--- src/rtl/router_port_demux.sv ---
// rtl/router_port_demux.sv - registered frame-aware 1-to-NUM_PORTS demux for one router input port.
// Optional saturating error counter output err_cnt when ROUTER_DEMUX_ERRCNT_EN is defined.
module router_port_demux #(
    parameter int NUM_PORTS  = 16,
    parameter int ADDR_W     = $clog2(NUM_PORTS),
    parameter int PAD_CYCLES = 5
) (
    input  logic                 clock,
    input  logic                 reset_n,
    input  logic                 frame_n,
    input  logic                 valid_n,
    input  logic                 din,
    output logic [NUM_PORTS-1:0] frameo_n,
    output logic [NUM_PORTS-1:0] valido_n,
    output logic [NUM_PORTS-1:0] dout,
    output logic                 busy,
    output logic [ADDR_W-1:0]    addr_o,
    output logic                 proto_err
`ifdef ROUTER_DEMUX_ERRCNT_EN
    ,
    output logic [7:0]           err_cnt
`endif
);

    localparam int BCW = $clog2(ADDR_W + 1);
    localparam int PCW = $clog2(PAD_CYCLES + 1);

    typedef enum logic [1:0] {
        S_IDLE = 2'd0,
        S_ADDR = 2'd1,
        S_PAD  = 2'd2,
        S_DATA = 2'd3
    } state_e;

    state_e                 state_q, state_d;
    logic [ADDR_W-1:0]      addr_q, addr_d;
    logic [BCW-1:0]         bit_cnt_q, bit_cnt_d;
    logic [PCW-1:0]         pad_cnt_q, pad_cnt_d;
    logic [NUM_PORTS-1:0]   frameo_q, frameo_d;
    logic [NUM_PORTS-1:0]   valido_q, valido_d;
    logic [NUM_PORTS-1:0]   dout_q, dout_d;
    logic                   err_q, viol;

    always_ff @(posedge clock or negedge reset_n) begin
        if (!reset_n) begin
            state_q   <= S_IDLE;
            addr_q    <= '0;
            bit_cnt_q <= '0;
            pad_cnt_q <= '0;
            frameo_q  <= '1;
            valido_q  <= '1;
            dout_q    <= '0;
            err_q     <= 1'b0;
        end else begin
            state_q   <= state_d;
            addr_q    <= addr_d;
            bit_cnt_q <= bit_cnt_d;
            pad_cnt_q <= pad_cnt_d;
            frameo_q  <= frameo_d;
            valido_q  <= valido_d;
            dout_q    <= dout_d;
            err_q     <= viol;
        end
    end

    // Outputs default to idle every cycle; only DATA drives the selected channel,
    // so the selected output returns to idle on the edge after the frame ends.
    always_comb begin
        state_d   = state_q;
        addr_d    = addr_q;
        bit_cnt_d = bit_cnt_q;
        pad_cnt_d = pad_cnt_q;
        frameo_d  = '1;
        valido_d  = '1;
        dout_d    = '0;
        viol      = 1'b0;
        case (state_q)
            S_IDLE: begin
                if (!frame_n) begin
                    addr_d[0] = din;
                    bit_cnt_d = BCW'(1);
                    pad_cnt_d = '0;
                    state_d   = (ADDR_W == 1) ? S_PAD : S_ADDR;
                end
            end
            S_ADDR: begin
                if (frame_n) begin
                    viol = 1'b1;
                end else begin
                    for (int i = 0; i < ADDR_W; i++) begin
                        if (bit_cnt_q == BCW'(i)) addr_d[i] = din;
                    end
                    if (bit_cnt_q == BCW'(ADDR_W - 1)) begin
                        pad_cnt_d = '0;
                        state_d   = S_PAD;
                    end else begin
                        bit_cnt_d = bit_cnt_q + BCW'(1);
                    end
                end
            end
            S_PAD: begin
                if (frame_n || !valid_n) begin
                    viol = 1'b1;
                end else if (pad_cnt_q == PCW'(PAD_CYCLES - 1)) begin
                    pad_cnt_d = '0;
                    state_d   = S_DATA;
                end else begin
                    pad_cnt_d = pad_cnt_q + PCW'(1);
                end
            end
            S_DATA: begin
                for (int i = 0; i < NUM_PORTS; i++) begin
                    if (addr_q == ADDR_W'(i)) begin
                        frameo_d[i] = frame_n;
                        valido_d[i] = valid_n;
                        dout_d[i]   = din;
                    end
                end
                if (frame_n) state_d = S_IDLE;
            end
            default: state_d = S_IDLE;
        endcase
        // An aborted frame never reached DATA, so outputs are already idle.
        if (viol) begin
            state_d   = S_IDLE;
            bit_cnt_d = '0;
            pad_cnt_d = '0;
        end
    end

    assign frameo_n  = frameo_q;
    assign valido_n  = valido_q;
    assign dout      = dout_q;
    assign busy      = (state_q != S_IDLE);
    assign addr_o    = addr_q;
    assign proto_err = err_q;

`ifdef ROUTER_DEMUX_ERRCNT_EN
    logic [7:0] err_cnt_q;

    always_ff @(posedge clock or negedge reset_n) begin
        if (!reset_n) begin
            err_cnt_q <= 8'h00;
        end else if (viol && (err_cnt_q != 8'hFF)) begin
            err_cnt_q <= err_cnt_q + 8'h01;
        end
    end

    assign err_cnt = err_cnt_q;
`endif

endmodule

--- config.mk ---
export PLATFORM = asap7
export DESIGN_NAME = router_port_demux
export DESIGN_NICKNAME = d
export VERILOG_FILES = /design/src/rtl/router_port_demux.sv
export SDC_FILE = /design/constraint.sdc
export NUM_CORES = 1
export LEC_CHECK = 0
export BUFFER_PORTS_ARGS = -buffer_cell BUFx2_ASAP7_75t_R
export CORE_MARGIN = 1.5
export CORE_UTILIZATION = 60
export CORNER = TC
export CTS_CLUSTER_SIZE = 24
export DETAILED_ROUTE_END_ITERATION = 8
export GPL_TIMING_DRIVEN = 0
export PLACE_DENSITY = 0.86
export REMOVE_ABC_BUFFERS = 1
export SETUP_SLACK_MARGIN = 30.0
export SLEW_MARGIN = 15
export SYNTH_ARGS = -nofsm -noshare
export SYNTH_HDL_FRONTEND = slang
export SYNTH_SLANG_ARGS = --single-unit
--- constraint.sdc ---
# times in ps, capacitances in fF
create_clock -name clock -period 360 [get_ports clock]
set_input_delay 36 -clock clock [delete_from_list [all_inputs] [get_ports clock]]
set_output_delay 36 -clock clock [all_outputs]
set_load 10 [all_outputs]
==> impl_results.md <==
* Warnings, synthesis at 1
* Final setup vio count at 0
* Startpoint Class: register
* Sequential area share after synthesis at 0.587
* Routed wl M3 at approximately 370 um
* Initial DRC Count at 68
* Vias in the first global route at 2,393
* Syn Std Cell Area at 39.4 um2
* Ant diodes at 0
* Vias at 2,727
* Grt total ovfl at 0
* Pre-CTS setup slack at 67.8 ps
* Port bufs at 58
* Worst Slack Setup Final at between 60 and 70 ps
* Ports at 59
* Row cnt at 29
* Crit-path max FO at 21
* Critical Path AT at 260 ps
* Largest net degree at the start of global routing at between 60 and 70
* CTS HTree Levels at 3
* Die X at 11.1 um
* RePlAce Congestion at between 0.5 and 0.6
* Syn_area_per_cell at roughly 0.15 um2
* DR WL/cell at between 1.5 and 2 um
* Area grow syn2layout at 22.1%
* Core area at 63.0 um2
* Clk buf depth at 2
* Setup TNS at 0 ps
* Commonest non-fill, non-tap cell in the layout: BUFx2
* Status: complete, no violations
* Clk sink count at 61
* M2 wire length at 218 um
* M4 WL at 74 um
* Fmax at about 3400 MHz
* Final Power at about 440 uW
* Crit path capture type: primary output
* Slew HR at 0.276
* Clock Skew at 5.57 ps
* Worst Path Required at 324 ps
* TritonCTS clock tree: built
* Die Height at 11.1 um
* Tightest Hold Check Type: input pin to asynchronous set/reset pin
* Tot GR Track Use at 0.0694
* Clk slew on worst S/H paths at 30 ps
* Most frequent cells in the layout: 69 x BUFx2, 63 x INVx1, 61 x DFFASRHQNx1, 61 x TIEHIx1, 17 x OR3x1
* Main flop type after synthesis: DFFASRHQNx1
* # DRC at 0
* First-pass GRT wire length at 1110 um
* Max_cap viols at 0
* Critical path class: register to primary output
* Initial Util at 0.626
* Max rail drop VDD at about 3 mV
* Pre-antenna DRT Iters at 4
* Vias per inst at 6.14
* Asr flop ratio synth at 1.00
* Final ANT Viol Nets at 0
* Final Hold Fails at 0
* Post-synth cell types at 28
* Mapped Cells at 266
* Total Routed Length at ~690 um
* Post-DP HPWL at 492 um
* Fillcell total at around 330
* Pleak at 0.0341 uW
* Unrepaired setup endpoints after global routing: false
* Hold Slack at 0.855 ps
* Tmin final at 296 ps
* Slew Limit Fails at 0
* Total Nets Final at between 300 and 400
* Die area at 123 um2
* Clk Latency, worst-skew pair at 61 ps
* PwrDens at 9130 nW/um2
* CTS buffer count at 9
* Period utilisation layout at 0.822
* Worst Tran Pin Value at ~230 ps
* Share of cells above drive strength 1 at 0.277
* Synthesis-stage register bit count at 61
* Root buffer cell: BUFx2
synth_stat cells, types with 4 or more instances:
cell type     n  area share
BUFx2         6       0.011
OR4x1        14       0.036
AND2x2        7       0.016
NAND2x1       9       0.020
AND3x1       15       0.033
OR2x2        10       0.022
AND4x1        8       0.021
DFFASRHQNx1  61        0.59
NOR2x1        9       0.020
AND5x1        5       0.015
OA21x2        4       0.010
BUFx3         5       0.011
AO21x1        9       0.020
BUFx6f        5       0.018
INVx2         4      0.0059
OR3x1        17       0.038
INVx1        63       0.070
critical path, cell delays in order, from the launching register on:
cell and delay [ps]:
DFFASRHQNx1 120, NAND2x1 34, BUFx2 43
routing by layer:
layer | up-vias | part of all wire | track usage
M3 | 212 | 0.54 | 0.149
M1 | 1014 | - | -
M4 | 40 | 0.11 | 0.0265
M2 | 1461 | 0.32 | 0.140
M7 | - | 0 | 0
M6 | 0 | 0 | 0
M5 | 0 | 0.029 | 0.0209
worst paths after layout:
kind	start	to	slack, ps	depth (start not counted)
setup / recovery	state_q[1]$_DFFE_PN0P_	busy	64	2
hold / removal	reset_n	bit_cnt_q[2]$_DFFE_PN0P_	0.9	1
setup reg to reg	state_q[1]$_DFFE_PN0P_	dout[0]$_DFF_PN0_	67	3
hold reg to reg	pad_cnt_q[1]$_DFFE_PN0P_	pad_cnt_q[1]$_DFFE_PN0P_	77	1
max in group asynchronous	reset_n	valido_n[3]$_DFF_PN1_	244	1
min in group clock	frame_n	state_q[1]$_DFFE_PN0P_	11	3
per-stage QoR:
stage | instances | utilization | cell area, um2
after CTS | 444 | 0.764 | 48.1
after floorplan | 310 | - | 40.4
after global routing | 444 | 0.764 | 48.1
final | 444 | 0.764 | 48.1
after detailed placement | 426 | 0.736 | 46.4
after global placement | 426 | 0.736 | 46.3
registers in the layout, summed over array words and instances, names as in the netlist:
name,cells
dout,16
frameo_n,16
valido_n,16
addr_o,4
bit_cnt_q,3
pad_cnt_q,3
state_q,2
proto_err,1
cell families (layout without fill, tap and decap cells):
kind of cell | count (synthesis) | in the layout | share of synthesized area
and+or+nand+nor | 98 | 98 | 0.232
other | 1 | 61 | 0.00111
buffers and inverters | 83 | 143 | 0.117
DFF | 61 | 61 | 0.587
xor gates and xnor gates | 1 | 1 | 0.00407
AOI/OAI and AO/OA | 22 | 22 | 0.0599
where the power goes:
| group | internal (uW) | switching (uW) |
|---|---|---|
| clock network | 69.2 | 68.3 |
| registers | 159 | 33.7 |
| logic | 29.8 | 79.0 |
| total | 258 | 181 |
repair_timing:
| action | CTS | global route |
|---|---|---|
| endpoints found under the hold margin | 5 | 0 |
| gates resized for setup | 0 | 0 |
| setup buffers | 0 | 0 |
| hold buffers | 2 | 0 |
final cells by class:
class / instances / area (um2) / share of cell area
multi-input combinational: 121 / 11.6 / 0.242
sequential: 61 / 23.1 / 0.480
tie: 61 / 2.67 / 0.0554
tap: 58 / 1.69 / 0.0351
timing repair buffer: 60 / 4.39 / 0.0912
clock buffer: 14 / 1.46 / 0.0303
inverter: 67 / 2.99 / 0.0621
clock inverter: 2 / 0.160 / 0.00333
Note: power is estimated with default switching activity, not from simulation.
